`src/rtl/fetch_unit_if.sv`:
```
// Instruction-memory port of the fetch stage.
// Handshake: the fetch side raises imem_req with imem_addr and holds both stable until the
// memory answers with imem_ack for one cycle; imem_rdata is only meaningful on that cycle.
interface fetch_unit_if;
    logic        imem_req;
    logic [31:0] imem_addr;
    logic        imem_ack;
    logic [31:0] imem_rdata;

    modport master (
        output imem_req,
        output imem_addr,
        input  imem_ack,
        input  imem_rdata
    );

    modport slave (
        input  imem_req,
        input  imem_addr,
        output imem_ack,
        output imem_rdata
    );
endinterface

```
`src/rtl/fetch_unit.sv`:
```
// Instruction-fetch stage: owns the PC, requests words from instruction memory and buffers
// them with their PC+4 in a small prefetch queue whose head feeds the IF/ID register.
module fetch_unit #(
    parameter logic [31:0] RESET_PC   = 32'h0000_0000,
    parameter int          FIFO_DEPTH = 2
) (
    input  logic          clk,
    input  logic          reset,
    fetch_unit_if.master  imem,
    input  logic          IFID_write,
    input  logic          branch_taken,
    input  logic [31:0]   branch_target,
    output logic [31:0]   ins_out,
    output logic [31:0]   pc_out,
    output logic          IF_flush,
    output logic [1:0]    dbg_state
);

    localparam logic [1:0] ST_IDLE = 2'd0;
    localparam logic [1:0] ST_REQ  = 2'd1;
    localparam logic [1:0] ST_DROP = 2'd2;

    localparam int PW = (FIFO_DEPTH > 1) ? $clog2(FIFO_DEPTH) : 1;
    localparam int CW = $clog2(FIFO_DEPTH + 1);

    logic [1:0]    state, state_n;
    logic [31:0]   fetch_pc, fetch_pc_n;
    logic [31:0]   req_addr, req_addr_n;
    logic [PW-1:0] rd_ptr, wr_ptr;
    logic [CW-1:0] count, count_n;
    logic [63:0]   q_mem [FIFO_DEPTH];
    logic          push, pop, space;

    // A redirect overrides any push or pop on the same edge.
    assign push    = (state == ST_REQ) && imem.imem_ack && !branch_taken;
    assign pop     = IFID_write && (count != '0) && !branch_taken;
    assign count_n = branch_taken ? '0 : (count + CW'(push) - CW'(pop));
    assign space   = (count_n < CW'(FIFO_DEPTH));

    assign imem.imem_req  = (state != ST_IDLE);
    assign imem.imem_addr = req_addr;
    assign IF_flush       = branch_taken & ~reset;
    assign dbg_state      = state;
    assign {ins_out, pc_out} = (count != '0) ? q_mem[rd_ptr] : 64'd0;

    always_comb begin
        state_n    = state;
        fetch_pc_n = fetch_pc;
        req_addr_n = req_addr;
        case (state)
            ST_IDLE: begin
                if (branch_taken) begin
                    state_n    = ST_REQ;
                    fetch_pc_n = branch_target;
                    req_addr_n = branch_target;
                end else if (space) begin
                    state_n    = ST_REQ;
                    req_addr_n = fetch_pc;
                end
            end
            ST_REQ: begin
                if (branch_taken) begin
                    fetch_pc_n = branch_target;
                    if (imem.imem_ack) begin
                        req_addr_n = branch_target;
                    end else begin
                        state_n = ST_DROP;
                    end
                end else if (imem.imem_ack) begin
                    fetch_pc_n = req_addr + 32'd4;
                    if (space) begin
                        req_addr_n = req_addr + 32'd4;
                    end else begin
                        state_n = ST_IDLE;
                    end
                end
            end
            ST_DROP: begin
                // The stale request must complete on the bus before the target is fetched.
                if (branch_taken) begin
                    fetch_pc_n = branch_target;
                end
                if (imem.imem_ack) begin
                    state_n    = ST_REQ;
                    req_addr_n = branch_taken ? branch_target : fetch_pc;
                end
            end
            default: state_n = ST_IDLE;
        endcase
    end

    always_ff @(posedge clk or posedge reset) begin
        if (reset) begin
            state    <= ST_IDLE;
            fetch_pc <= RESET_PC;
            req_addr <= RESET_PC;
            rd_ptr   <= '0;
            wr_ptr   <= '0;
            count    <= '0;
        end else begin
            state    <= state_n;
            fetch_pc <= fetch_pc_n;
            req_addr <= req_addr_n;
            count    <= count_n;
            if (branch_taken) begin
                rd_ptr <= wr_ptr;
            end else begin
                if (pop)  rd_ptr <= rd_ptr + PW'(1);
                if (push) wr_ptr <= wr_ptr + PW'(1);
            end
        end
    end

    always_ff @(posedge clk) begin
        if (push) begin
            q_mem[wr_ptr] <= {imem.imem_rdata, req_addr + 32'd4};
        end
    end

    a_addr_stable: assert property (@(posedge clk) disable iff (reset)
        (imem.imem_req && !imem.imem_ack) |=> (imem.imem_req && $stable(imem.imem_addr)));

    a_no_overflow: assert property (@(posedge clk) disable iff (reset)
        push |-> (count < CW'(FIFO_DEPTH) || pop));

endmodule
```
`src/flat_wrapper.sv`:
```
// flat-port wrapper written by rule: the top's interface ports become plain ports
module fetch_unit_flat 
#(
    parameter logic [31:0] RESET_PC   = 32'h0000_0000,
    parameter int          FIFO_DEPTH = 2
)
  (clk, reset, IFID_write, branch_taken, branch_target, ins_out, pc_out, IF_flush, dbg_state, imem_imem_req, imem_imem_addr, imem_imem_ack, imem_imem_rdata);
  fetch_unit_if imem_i ();
  input  logic clk;
  input  logic reset;
  input  logic IFID_write;
  input  logic branch_taken;
  input  logic [31:0] branch_target;
  output logic [31:0] ins_out;
  output logic [31:0] pc_out;
  output logic IF_flush;
  output logic [1:0] dbg_state;
  output wire logic [$bits(imem_i.imem_req)-1:0] imem_imem_req;
  output wire logic [$bits(imem_i.imem_addr)-1:0] imem_imem_addr;
  input wire logic [$bits(imem_i.imem_ack)-1:0] imem_imem_ack;
  input wire logic [$bits(imem_i.imem_rdata)-1:0] imem_imem_rdata;
  assign imem_imem_req = imem_i.imem_req;
  assign imem_imem_addr = imem_i.imem_addr;
  assign imem_i.imem_ack = imem_imem_ack;
  assign imem_i.imem_rdata = imem_imem_rdata;
  fetch_unit #(.RESET_PC(RESET_PC), .FIFO_DEPTH(FIFO_DEPTH)) u_core (.clk(clk), .reset(reset), .imem(imem_i), .IFID_write(IFID_write), .branch_taken(branch_taken), .branch_target(branch_target), .ins_out(ins_out), .pc_out(pc_out), .IF_flush(IF_flush), .dbg_state(dbg_state));
endmodule
```
`config.mk`:
```
export PLATFORM = ihp-sg13g2
export DESIGN_NAME = fetch_unit_flat
export DESIGN_NICKNAME = d
export VERILOG_FILES = /design/src/rtl/fetch_unit_if.sv /design/src/rtl/fetch_unit.sv /design/src/flat_wrapper.sv
export SDC_FILE = /design/constraint.sdc
export NUM_CORES = 1
export LEC_CHECK = 0
export ABC_AREA = 1
export BUFFER_PORTS_ARGS = -buffer_cell sg13g2_buf_2
export CAP_MARGIN = 20
export CORE_MARGIN = 20
export CORE_UTILIZATION = 53
export CTS_BUF_LIST = sg13g2_buf_4 sg13g2_buf_8
export DETAILED_ROUTE_END_ITERATION = 16
export MAX_ROUTING_LAYER = Metal4
export PLACE_DENSITY = 0.85
export SYNTH_ARGS = -nofsm -noshare
export SYNTH_HDL_FRONTEND = slang
export SYNTH_SLANG_ARGS = --single-unit
```
`constraint.sdc`:
```
create_clock -name clk -period 4.9 [get_ports clk]
set_input_delay 0.49 -clock clk [delete_from_list [all_inputs] [get_ports clk]]
set_output_delay 0.49 -clock clk [all_outputs]
set_load 0.03 [all_outputs]
```
Yosys cells after proc, flatten, opt, wreduce, memory -nomap -nowiden
Memories as Yosys holds them, arrays and structs flattened.
Cells that the tools add are included.
- register bits: 70
- RAM bits: 128
- output and inout bits: 100
- memories kept: 1
- memory list (name ; depth ; bits a word ; rd ports ; clocked after Yosys merged registers in ; wr ports ; RTL line ; source):
    u_core.q_mem ; 2 ; 64 ; 1 ; 0 ; 1 ; fetch_unit.sv:31 ; logic [63:0] q_mem [FIFO_DEPTH];
- add/sub/neg operators: 5
- order comparisons: 1
- equality and inequality tests: 9
- muxes and demuxes: 26
- bitwise gates (word level): 3
- reduce and logical (&&, ||, !) cells: 16
- operator list (operator ; number):
    $mux W32 ; 10
    $pmux W32 S3 ; 1
    $mux W64 ; 1
    $pmux W32 S2 ; 1
    $add A32 B3 Y32 const B ; 1
    $mux W2 ; 8
    $reduce_and A5 Y1 ; 2
    $ne A3 B3 Y1 const B ; 3
    $reduce_bool A2 Y1 ; 4
    $ne A3 B2 Y1 const B ; 2
    $pmux W2 S3 ; 1
    $logic_and A1 B1 Y1 ; 4
    $mux W1 ; 4
    $ne A2 B2 Y1 const B ; 2
    $reduce_and A2 Y1 ; 2
    $reduce_bool A3 Y1 ; 1
    $add A1 B1 Y1 const B ; 2
    $add A2 B1 Y2 ; 1
    $eq A2 B1 Y1 const B ; 1
    $eq A2 B2 Y1 const B ; 1
    $logic_not A2 Y1 ; 1
    $lt A2 B2 Y1 const B ; 1
    $not A1 Y1 ; 2
    $reduce_or A2 Y1 ; 1
    other kinds (3) ; 3

Longest topological paths before layout
Gate-level depths: netlist (run 1).
- depth in word-level cells: 11
- mapped depth: 20

Least setup slack after synthesis (run 1)
OpenSTA, ideal clock, no wires.
- path type: reg-to-reg
- from: reg u_core.req_addr[2], in the netlist u_core.imem.imem_addr[2]
- to: reg u_core.req_addr[31], in the netlist u_core.imem.imem_addr[31]
- setup time: 117 ps
- data arrival time: 2264 ps
- setup slack: 2519 ps
- cell stages (with the launch flop): 21
- path buffers: 4
- period minus slack after synthesis: 2381 ps
- path through: dfrbpq_1 -> buf_8 -> nand2_2 -> nor3_2 -> nand4_1 -> nor3_2 -> nand4_1 -> buf_4 -> nor3_2 -> nand4_1 -> buf_4 -> nor3_2 -> nand3_1 -> buf_4 -> nor3_2 -> nand2_2 -> nand2_2 -> nand3_1 -> nand2_2 -> nand2_1 -> nand2_1
- word-level cells in the longest chain between the ends: 5
- RTL lines (element ; RTL line ; source):
    start, declared ; fetch_unit.sv:28 ; logic [31:0] req_addr, req_addr_n;
    start signal, assigned ; fetch_unit.sv:103 ; req_addr <= req_addr_n;
    $add A32 B3 Y32 ; fetch_unit.sv:72 ; req_addr_n = req_addr + 32'd4;
    $mux W32 ; fetch_unit.sv:71 ; if (space) begin
    $mux W32 ; fetch_unit.sv:69 ; end else if (imem.imem_ack) begin
    $mux W32 ; fetch_unit.sv:62 ; if (branch_taken) begin
    $pmux W32 S3 ; fetch_unit.sv:50 ; case (state)
Every way passes these cells. The select of a mux whose other input is x is not followed.
A chain may end at the register's enable or synchronous reset.

Final worst setup path (run 1)
- from: reg u_core.req_addr[2], in the netlist u_core.imem.imem_addr[2]
- to: reg u_core.fetch_pc[27]
- word-level cells in the longest chain between the ends: 4
- RTL lines (element ; RTL line ; source):
    $add A32 B3 Y32 ; fetch_unit.sv:70 ; fetch_pc_n = req_addr + 32'd4;
    $mux W32 ; fetch_unit.sv:69 ;
    $mux W32 ; fetch_unit.sv:62 ;
    $pmux W32 S2 ; fetch_unit.sv:50 ;
    end signal, assigned ; fetch_unit.sv:102 ; fetch_pc <= fetch_pc_n;
    end, declared ; fetch_unit.sv:27 ; logic [31:0] fetch_pc, fetch_pc_n;
Every way passes these cells. The select of a mux whose other input is x is not followed.

==> qor.csv, run 1 <==
metric;value;unit
dp_hpwl;28.04;mm
grt_pass1_vias;8481;
worstSetupEndpointType;flip-flop;
critPathKind;reg2reg;
yosysTopAreaCell;dfrbpq_1;
tightestPinTransition;0.3973;ns
tapCellCount;0;
drtIter0Drc;391;
boundaryPins;169;
wl_metal2;17.87;mm
synthCells;1074;
core_area;32060;um2
max_freq;319.0;MHz
grt-ovfl-total;0;
drv_slew;0;
first_pass_iters;4;
finalSetupTns;0;ns
vias_per_cell;5.646;
min_period_over_period;63.98;%
yosysMostFrequentCell;nand2_1;
root_buffer;buf_8;
irDropWorstVdd;5.996;mV
seq_power_share;54.7;%
rr_startpoint;u_core.imem.imem_addr[2]$_DFFE_PP0P_;
cts.sinks;198;
routed-wl-metal4;1.037;mm
wirelength;35.42;mm
yosysUniqueCellTypes;27;
seqCellArea;9700;um2
hold_viol;0;
combPwrFrac;27.3;%
clock_latency;0.30;ns
cts-resized-gates;0;
synthTopCellsByCount;214 x nand2_1, 198 x a21oi_1, 198 x dfrbpq_1, 140 x nor2_1, 71 x inv_1;
die_x;221.0;um
min_from;u_core.fetch_pc[28]$_DFFE_PP0P_;
p_leak;826.7;nW
setup-violations-final;0;
gp_congestion;0.6819;
power.switching;1.863;mW
fin_skew;0.005762;ns
vias;8186;
postCtsSetupBuffers;0;
p_clk_share;18.0;%
cts_hold_buf;0;
nets;1515;
ys_ff_latch;198;
violations;fanout limit;
fillers;1534;
ys_top_cells_by_area;dfrbpq_1 56%, a21oi_1 10%, nand2_1 8.9%;
num_rows;47;
crit_arrival;3.30;ns
dominantRegCellSynth;dfrbpq_1;
relSlewSlack;84.15;%
start_util;54.13;%
yosysSeqAreaShare;55.89;%
internal_power;4.671;mW
numPortBuffers;168;
setup.worst_path.start_class;flip-flop;
period_minus_slack;3.135;ns
grt.total_usage;13.47;%
p_per_area;310.4;nW/um2
route.detailed.drc;0;
grt_max_degree;17;
ant_nets;0;
area_delta_synth_final;21.31;%
cts_tree;done;
final_core_util;65.66;%
cts.path.max_buffers;3;
wl_metal3;16.52;mm
cap_violations;0;
cts_buffers;49;
syn-cell-area;17350;um2
htree_levels;5;
r2r-end;u_core.fetch_pc[27]$_DFFE_PP0P_;
wire_per_inst;24.43;um
hold_class;reg2reg;
multiInputGateArea;6555;um2
crit_path_end;u_core.fetch_pc[27]$_DFFE_PP0P_;
cts.reportedPaths.clkPinSlew;0.03;ns
antenna_found_initial;0;
synth.avg_cell_area;16.16;um2
grt_first_pass_wirelength;55.61;mm
diodes;0;
yosysTopAreaCellShare;55.89;%
die_h;221.0;um
worstSetupStartpoint;u_core.imem.imem_addr[2]$_DFFE_PP0P_;
dieArea;48820;um2
rsz0062_at_grt;no;
drv_fanout;1;
drive_gt1_share;15.93;%
status;complete, but fails checks;
cp_max_fo;7;
r2r_setup_slack;1.76;ns
synth_warnings;1;
required;5.07;ns
reg2reg_depth;16;
p_sw_share;28.51;%
==> flip-flops by register name (all words and copies together), names as in the netlist <==
signal,cells
u_core.q_mem,128
u_core.fetch_pc,32
u_core.imem.imem_addr,32
u_core.count,2
u_core.dbg_state,2
u_core.rd_ptr,1
u_core.wr_ptr,1
==> worst max-delay path: stages, from the launching register on <==
cell,delay (ns)
dfrbpq_1,0.26
nand2_2,0.10
nor3_2,0.15
nand4_1,0.30
nor3_2,0.21
nand4_1,0.36
nor3_2,0.23
nand4_1,0.29
nor3_2,0.20
nand3_1,0.27
nor2_1,0.16
nand2_1,0.08
a21oi_1,0.15
nand2_1,0.08
nand2_1,0.05
nand2_1,0.05
o21ai_1,0.05
==> power groups by stage <==
| stage | combinational (mW) | clock (mW) | sequential [mW] |
|---|---|---|---|
| after floorplan | 1.17 | 0 | 3.61 |
| after global placement | 1.71 | 0 | 3.56 |
| after detailed placement | 1.77 | 0 | 3.59 |
| after CTS | 1.79 | 1.19 | 3.57 |
| after global routing | 1.99 | 1.26 | 3.63 |
| final | 1.78 | 1.18 | 3.57 |
==> final cells by class <==
cell class | count | area share [%]
multi-input combinational | 724 | 31.14
sequential | 198 | 46.07
inverter | 75 | 1.974
timing repair buffer | 270 | 10.76
clock buffer | 49 | 5.490
tie | 128 | 4.413
clock inverter | 6 | 0.1551
==> metrics by stage <==
stage,setup slack [ns],power (mW),instance area (um2),instances,hold WS [ns]
after floorplan,2.519,4.777,18280,1201,0.2717
after global placement,2.054,5.271,19860,1395,0.2838
after detailed placement,1.888,5.354,19860,1395,0.2883
after CTS,1.790,6.550,21050,1450,0.2966
after global routing,1.428,6.873,21050,1450,0.3061
final,1.765,6.535,21050,1450,0.2984
==> how the worst min path moves through the flow <==
stage / end / slack, ns / cells past startpoint
global placement: u_core.fetch_pc[28]$_DFFE_PP0P_ / 0.28 / 2
detailed placement: u_core.fetch_pc[31]$_DFFE_PP0P_ / 0.29 / 2
CTS: u_core.fetch_pc[31]$_DFFE_PP0P_ / 0.30 / 2
finish: u_core.fetch_pc[28]$_DFFE_PP0P_ / 0.30 / 2
global route: u_core.fetch_pc[31]$_DFFE_PP0P_ / 0.31 / 2
floorplan: u_core.fetch_pc[28]$_DFFE_PP0P_ / 0.27 / 2
==> layout by cell type, fill, tap and decap left out, drive strengths merged, types with 16 or more instances in the layout <==
master,n
mux2,45
xnor2,16
buf,319
a21oi,198
nor2,140
inv,81
dfrbpq,198
a22oi,25
tiehi,128
nand2,218
o21ai,42
==> cells by family (layout without fill, tap and decap cells) <==
logic type             after synthesis  count (layout)  share of synthesized area, %
XOR/XNOR                            19              19                         1.589
other                                1             128                       0.04182
AO/OA/AOI/OAI                      268             268                         14.36
AND/OR/NAND/NOR                    392             392                         17.10
multiplexers                        45              45                         4.715
flip-flops                         198             198                         55.89
buffers and inverters              151             400                         6.294
==> layer usage <==
metal	track usage (%)	up-vias	share of wire (%)
Metal2	23.65	3715	50
Metal3	15.91	179	47
Metal5	-	-	0
Metal4	0.1454	0	2.9
Metal1	-	4292	-
No activity file was read; power rests on OpenSTA's default activity.
==> run 2, diff against run 1 <==
--- a/config.mk
+++ b/config.mk
@@ -5,15 +5,15 @@
 export SDC_FILE = /design/constraint.sdc
 export NUM_CORES = 1
 export LEC_CHECK = 0
-export ABC_AREA = 1
+export ABC_AREA = 0
 export BUFFER_PORTS_ARGS = -buffer_cell sg13g2_buf_2
 export CAP_MARGIN = 20
 export CORE_MARGIN = 20
-export CORE_UTILIZATION = 53
+export CORE_UTILIZATION = 52
 export CTS_BUF_LIST = sg13g2_buf_4 sg13g2_buf_8
 export DETAILED_ROUTE_END_ITERATION = 16
 export MAX_ROUTING_LAYER = Metal4
-export PLACE_DENSITY = 0.85
+export PLACE_DENSITY = 0.86
 export SYNTH_ARGS = -nofsm -noshare
 export SYNTH_HDL_FRONTEND = slang
 export SYNTH_SLANG_ARGS = --single-unit
==> constraint.sdc (replaced) <==
create_clock -name clk -period 2.87 [get_ports clk]
set_input_delay 0.287 -clock clk [delete_from_list [all_inputs] [get_ports clk]]
set_output_delay 0.287 -clock clk [all_outputs]
set_load 0.03 [all_outputs]
==> qor.csv, run 2 <==
metric;value;unit;change
yosysMostFrequentCell;dfrbpq_1;;was nand2_1
place_ws;0.7453;ns;was 1.888 ns
yosysSeqAreaShare;53.86;%;was 55.89%
synthTopCellsByCount;198 x dfrbpq_1, 148 x a21oi_1, 117 x nand2_1, 98 x mux2_1;;was 214 x nand2_1, 198 x a21oi_1, 198 x dfrbpq_1, 140 x nor2_1, 71 x inv_1
vias_per_cell;5.834;;was 5.646
syn-cell-area;18010;um2;was 17350 um2
clock_latency;0.30;ns;about the same
internal_power;7.829;mW;was 4.671 mW
nets;1465;;was 1515
yosysTopAreaCell;dfrbpq_1;;unchanged
drv_slew;0;;unchanged
min_period_over_period;71.77;%;was 63.98%
period_minus_slack;2.060;ns;was 3.135 ns
root_buffer;buf_8;;unchanged
die_x;226.1;um;was 221.0 um
boundaryPins;169;;unchanged
yosysUniqueCellTypes;30;;was 27
htree_levels;5;;unchanged
hold_viol;0;;unchanged
grt_max_degree;17;;unchanged
wl_metal2;18.91;mm;was 17.87 mm
grt_first_pass_wirelength;58.82;mm;was 55.61 mm
ant_nets;0;;unchanged
cp_max_fo;8;;was 7
cts.reportedPaths.clkPinSlew;0.03;ns;about the same
min_from;imem_imem_ack;;was u_core.fetch_pc[28]$_DFFE_PP0P_
hold_class;in2reg;;was reg2reg
worstSetupStartpoint;u_core.dbg_state[0]$_DFFE_PP0P_;;was u_core.imem.imem_addr[2]$_DFFE_PP0P_
wire_per_inst;26.93;um;was 24.43 um
cts_hold_buf;0;;unchanged
worstSetupEndpointType;flip-flop;;unchanged
route.detailed.drc;0;;unchanged
mostFrequentLayoutCells;198 x dfrbpq_1, 174 x buf_2, 148 x a21oi_1;;was 214 x nand2_1, 198 x a21oi_1, 198 x dfrbpq_1
setup-violations-final;0;;unchanged
diodes;0;;unchanged
synth.avg_cell_area;17.57;um2;was 16.16 um2
area_delta_synth_final;20.78;%;was 21.31%
rr_startpoint;u_core.dbg_state[0]$_DFFE_PP0P_;;was u_core.imem.imem_addr[2]$_DFFE_PP0P_
drive_gt1_share;16.14;%;was 15.93%
dp_hpwl;29.98;mm;was 28.04 mm
grt.total_usage;13.52;%;was 13.47%
finalSetupTns;0;ns;unchanged
placed_cells;1345;;was 1395
status;complete, but fails checks;;unchanged
antenna_found_initial;0;;unchanged
wl_metal3;17.71;mm;was 16.52 mm
vias;8168;;was 8186
yosysTopAreaCellShare;53.86;%;was 55.89%
required;3.06;ns;was 5.07 ns
final_common_cell;dfrbpq_1;;was nand2_1
first_pass_iters;4;;unchanged
gp_congestion;0.6778;;was 0.6819
p_sw_share;26.55;%;was 28.51%
dieArea;51120;um2;was 48820 um2
largest_register;u_core.q_mem;;unchanged
dominantRegCellSynth;dfrbpq_1;;unchanged
synthCells;1025;;was 1074
setup.worst_path.start_class;flip-flop;;unchanged
grt-ovfl-total;0;;unchanged
relSlewSlack;81.76;%;was 84.15%
cts-resized-gates;0;;unchanged
synth_warnings;1;;unchanged
tapCellCount;0;;unchanged
drtIter0Drc;357;;was 391
cap_violations;0;;unchanged
wirelength;37.70;mm;was 35.42 mm
power.switching;2.831;mW;was 1.863 mW
numPortBuffers;168;;unchanged
routed-wl-metal4;1.080;mm;was 1.037 mm
combPwrFrac;25.4;%;was 27.3%
p_per_area;490.1;nW/um2;was 310.4 nW/um2
start_util;53.43;%;was 54.13%
ys_top_cells_by_area;dfrbpq_1 54%, mux2_1 9.9%, a21oi_1 7.5%;;was dfrbpq_1 56%, a21oi_1 10%, nand2_1 8.9%
drv_fanout;1;;unchanged
die_h;226.1;um;was 221.0 um
max_freq;485.5;MHz;was 319.0 MHz
violations;fanout limit;;unchanged
cts_buffers;49;;unchanged
layoutNonFillerInstCount;1400;;was 1450
crit_arrival;2.24;ns;was 3.30 ns
critPathKind;reg2reg;;unchanged
irDropWorstVdd;4.756;mV;was 5.996 mV
setup_slack;0.8103;ns;was 1.765 ns
cts_tree;done;;unchanged
core_area;33700;um2;was 32060 um2
postCtsSetupBuffers;0;;unchanged
fin_skew;0.006839;ns;was 0.005762 ns
ys_ff_latch;198;;unchanged
rsz0062_at_grt;no;;unchanged
tightestPinTransition;0.4574;ns;was 0.3973 ns
p_clk_share;19.1;%;was 18.0%
num_rows;48;;was 47
largest_reg_flops;128;;unchanged
p_leak;890.4;nW;was 826.7 nW
grt_pass1_vias;8728;;was 8481
cts.path.max_buffers;3;;unchanged
cts.sinks;198;;unchanged
seq_power_share;55.5;%;was 54.7%
==> run 2: logic make-up (layout without fill, tap and decap cells) <==
family	Yosys count	count (layout)	share of synthesized area [%]
AOI/OAI and AO/OA	266	266	14.21
xor gates and xnor gates	34	34	2.740
buffers and inverters	115	363	4.907
DFF	198	198	53.86
muxes	98	98	9.874
other	1	128	0.04030
and+or+nand+nor	313	313	14.37
==> run 2: power groups by stage <==
stage / Combinational, mW / Clock, mW / Sequential [mW]
6_report: 2.71 / 2.03 / 5.92
5_1_grt: 2.99 / 2.17 / 6.02
4_1_cts: 2.72 / 2.05 / 5.92
3_5_place_dp: 2.70 / 0 / 5.95
3_3_place_gp: 2.61 / 0 / 5.91
2_1_floorplan: 1.86 / 0 / 5.90
==> run 2: layout make-up <==
type / count / area (um2)
clock buffer: 49 / 1156
sequential: 198 / 9700
tie: 128 / 929.0
clock inverter: 6 / 32.66
fill: 1627 / 11950
inverter: 28 / 152.4
timing repair buffer: 280 / 2364
multi-input combinational: 711 / 7419
==> run 2: worst paths after layout <==
kind | endpoint | slack, ns | cells after the start
max | u_core.q_mem[0][34]$_DFFE_PP_ | 0.81 | 7
min | u_core.dbg_state[1]$_DFFE_PP0P_ | 0.18 | 2
max reg2reg | u_core.q_mem[0][34]$_DFFE_PP_ | 0.81 | 7
min reg2reg | u_core.q_mem[1][6]$_DFFE_PP_ | 0.28 | 2
max in group asynchronous | u_core.fetch_pc[29]$_DFFE_PP0P_ | 1.82 | 5
min in group asynchronous | u_core.fetch_pc[18]$_DFFE_PP0P_ | 0.28 | 2
==> run 2: through the flow <==
step           power (mW)  utilization [%]  instance area [um2]  hold WS [ns]
6_report            10.66            64.54                21750        0.1757
5_1_grt             11.18            64.54                21750        0.1525
4_1_cts             10.69            64.54                21750        0.1512
3_5_place_dp        8.645            61.01                20560        0.2764
3_3_place_gp        8.513            61.01                20560        0.2709
2_1_floorplan       7.758                -                18930        0.2622
==> run 2: layer usage <==
metal,global-route usage [%],part of all wire [%]
Metal2,23.22,50
Metal3,16.22,47
Metal4,0.3521,2.9
Metal5,-,0
==> run 2: critical path, cell delays in order, from the launching register on <==
cell and delay [ns]:
dfrbpq_1 0.24, nand2b_1 0.25, nor2_1 0.30, nand2_1 0.19
nor2_1 0.38, buf_2 0.25, buf_2 0.15, mux2_1 0.18
==> run 3, diff against run 2 <==
--- a/config.mk
+++ b/config.mk
@@ -9,11 +9,11 @@
 export BUFFER_PORTS_ARGS = -buffer_cell sg13g2_buf_2
 export CAP_MARGIN = 20
 export CORE_MARGIN = 20
-export CORE_UTILIZATION = 52
+export CORE_UTILIZATION = 53
 export CTS_BUF_LIST = sg13g2_buf_4 sg13g2_buf_8
 export DETAILED_ROUTE_END_ITERATION = 16
 export MAX_ROUTING_LAYER = Metal4
-export PLACE_DENSITY = 0.86
+export PLACE_DENSITY = 0.84
 export SYNTH_ARGS = -nofsm -noshare
 export SYNTH_HDL_FRONTEND = slang
 export SYNTH_SLANG_ARGS = --single-unit
==> constraint.sdc (replaced) <==
create_clock -name clk -period 1.9 [get_ports clk]
set_input_delay 0.19 -clock clk [delete_from_list [all_inputs] [get_ports clk]]
set_output_delay 0.19 -clock clk [all_outputs]
set_load 0.03 [all_outputs]
==> qor.csv, run 3 (same netlist as run 2, synthesis figures left out) <==
metric;value;unit;change
status;complete, but fails checks;;unchanged
violations;fanout limit;;unchanged
reg2reg_depth;6;;was 7
p_per_area;734.9;nW/um2;was 490.1 nW/um2
clock_latency;0.31;ns;was 0.30 ns
cts_tree;done;;unchanged
grt_pass1_vias;8787;;was 8728
min_from;imem_imem_ack;;unchanged
rsz0062_at_grt;no;;unchanged
drv_fanout;1;;unchanged
numPortBuffers;168;;unchanged
p_sw_share;26.50;%;was 26.55%
diodes;0;;unchanged
first_pass_iters;5;;was 4
drtIter0Drc;445;;was 357
num_rows;48;;unchanged
grt_util_metal3;16.41;%;was 16.22%
cts_buffers;49;;unchanged
setup.worst_path.start_class;flip-flop;;unchanged
cp_max_fo;7;;was 8
route.detailed.drc;0;;unchanged
busiest_layer;Metal2;;unchanged
htree_levels;5;;unchanged
die_h;224.3;um;was 226.1 um
final_common_cell;dfrbpq_1;;unchanged
die_x;224.3;um;was 226.1 um
cap_violations;0;;unchanged
combPwrFrac;25.9;%;was 25.4%
boundaryPins;169;;unchanged
required;2.09;ns;was 3.06 ns
cts.path.max_buffers;3;;unchanged
cts.sinks;198;;unchanged
grt_max_degree;17;;unchanged
area_delta_synth_final;22.04;%;was 20.78%
crit_arrival;1.93;ns;was 2.24 ns
largest_register;u_core.q_mem;;unchanged
grt_first_pass_wirelength;59.02;mm;was 58.82 mm
path_cells;nand4_1 -> or4_2 -> nor4_2 -> nand3_1 -> xnor2_1 -> a21o_1;;was nand2b_1 -> nor2_1 -> nand2_1 -> nor2_1 -> buf_2 -> buf_2 -> mux2_1
min_period_over_period;91.97;%;was 71.77%
grt_use_metal4;0.4257;%;was 0.3521%
gp_congestion;0.7094;;was 0.6778
nets;1485;;was 1465
seq_power_share;55.2;%;was 55.5%
r2r-end;u_core.fetch_pc[29]$_DFFE_PP0P_;;was u_core.q_mem[0][34]$_DFFE_PP_
hold_viol;0;;unchanged
hold_class;in2reg;;unchanged
mostFrequentLayoutCells;198 x dfrbpq_1, 180 x buf_2, 148 x a21oi_1;;was 198 x dfrbpq_1, 174 x buf_2, 148 x a21oi_1
placed_area;20780;um2;was 20560 um2
slowest_stage;or4_2;;was nor2_1
wire_per_inst;26.59;um;was 26.93 um
p_clk_share;18.9;%;was 19.1%
cts.reportedPaths.clkPinSlew;0.03;ns;about the same
dp_hpwl;30.06;mm;was 29.98 mm
irDropWorstVdd;17.03;mV;was 4.756 mV
path_delay_family;simple AND/OR/NAND/NOR gates;;unchanged
fin_skew;0.008033;ns;was 0.006839 ns
finalSetupTns;0;ns;unchanged
tapCellCount;0;;unchanged
ant_nets;0;;unchanged
antenna_found_initial;0;;unchanged
max_freq;572.3;MHz;was 485.5 MHz
cp_slowest_stage_delay;0.35;ns;was 0.38 ns
p_leak;855.1;nW;was 890.4 nW
dieArea;50330;um2;was 51120 um2
grt_use_metal2;23.52;%;was 23.22%
root_buffer;buf_8;;unchanged
relSlewSlack;77.62;%;was 81.76%
wl_metal2;18.96;mm;was 18.91 mm
wirelength;37.76;mm;was 37.70 mm
tightestPinTransition;0.5612;ns;was 0.4574 ns
power.switching;4.281;mW;was 2.831 mW
period_minus_slack;1.747;ns;was 2.060 ns
vias_per_cell;5.838;;was 5.834
drive_gt1_share;16.90;%;was 16.14%
drv_slew;0;;unchanged
critPathKind;reg2reg;;unchanged
r2r_setup_slack;0.15;ns;was 0.81 ns
internal_power;11.87;mW;was 7.829 mW
hold_slack;0.08431;ns;was 0.1757 ns
hold_depth;2;;unchanged
postCtsSetupBuffers;0;;unchanged
rr_startpoint;u_core.imem.imem_addr[10]$_DFFE_PP0P_;;was u_core.dbg_state[0]$_DFFE_PP0P_
wl_metal3;17.53;mm;was 17.71 mm
vias;8290;;was 8168
core_area;33360;um2;was 33700 um2
setup_slack;0.1526;ns;was 0.8103 ns
whs_endpoint;u_core.dbg_state[1]$_DFFE_PP0P_;;unchanged
setup-violations-final;0;;unchanged
fin_area;21980;um2;was 21750 um2
fillers;1620;;was 1627
routed-wl-metal4;1.272;mm;was 1.080 mm
start_util;53.99;%;was 53.43%
place_ws;0.1423;ns;was 0.7453 ns
largest_reg_flops;128;;unchanged
worstSetupEndpointType;flip-flop;;unchanged
cp.buffers_inverters;0;;was 2
grt.total_usage;13.71;%;was 13.52%
grt-ovfl-total;0;;unchanged
[run 3: cell count changes in the layout (fill, tap and decap cells not counted), moves of 2 or more]
cell / change
buf_1: +8
buf_2: +6
buf_4: +4
buf_8: +2
[run 3: worst reg2reg max path, stage delays in order, from the launching register on]
cell and delay, ns:
dfrbpq_1 0.26, nand4_1 0.25, or4_2 0.35, nor4_2 0.29, nand3_1 0.17, xnor2_1 0.17
a21o_1 0.15
[run 3: worst max-delay path by stage]
stage	start	to	slack (ns)	depth (start not counted)
after detailed placement	u_core.imem.imem_addr[10]$_DFFE_PP0P_	u_core.fetch_pc[23]$_DFFE_PP0P_	0.14	6
after global routing	u_core.imem.imem_addr[10]$_DFFE_PP0P_	u_core.fetch_pc[28]$_DFFE_PP0P_	0.01	6
final	u_core.imem.imem_addr[10]$_DFFE_PP0P_	u_core.fetch_pc[29]$_DFFE_PP0P_	0.15	6
after floorplan	u_core.imem.imem_addr[3]$_DFFE_PP0P_	u_core.q_mem[1][29]$_DFFE_PP_	0.25	9
after global placement	u_core.imem.imem_addr[10]$_DFFE_PP0P_	u_core.fetch_pc[23]$_DFFE_PP0P_	0.25	6
after CTS	u_core.imem.imem_addr[10]$_DFFE_PP0P_	u_core.fetch_pc[23]$_DFFE_PP0P_	0.13	6
[run 3: stage by stage]
step / power [mW] / instances / util (%)
2_1_floorplan: 11.72 / 1152 / -
3_3_place_gp: 12.91 / 1365 / 62.30
3_5_place_dp: 13.12 / 1365 / 62.30
4_1_cts: 16.20 / 1420 / 65.87
5_1_grt: 16.91 / 1420 / 65.89
6_report: 16.15 / 1420 / 65.89
[run 3: timing repair]
item / CTS / global route
hold endpoints to repair: 0 / 0
endpoints found under the setup margin: 0 / 7
gates resized for setup: 0 / 2
hold buffers: 0 / 0
[run 3: routing by layer]
layer	share of wire [%]	vias up
Metal1	-	4330
Metal2	50	3769
Metal3	46	191
Metal4	3.4	0
Metal5	0	-
[run 3: final cells by class]
| class | count | area, um2 | area share (%) |
|---|---|---|---|
| sequential | 198 | 9700 | 44.13 |
| timing repair buffer | 300 | 2582 | 11.75 |
| clock buffer | 49 | 1156 | 5.258 |
| tie | 128 | 929.0 | 4.227 |
| clock inverter | 6 | 32.66 | 0.1486 |
| inverter | 28 | 152.4 | 0.6934 |
| multi-input combinational | 711 | 7428 | 33.80 |
[run 3: power by group through the flow]
stage | Combinational, mW | Sequential [mW] | Clock (mW)
after floorplan | 2.81 | 8.91 | 0
after global placement | 4.01 | 8.90 | 0
after detailed placement | 4.15 | 8.97 | 0
after CTS | 4.18 | 8.92 | 3.09
after global routing | 4.60 | 9.06 | 3.25
final | 4.18 | 8.92 | 3.05
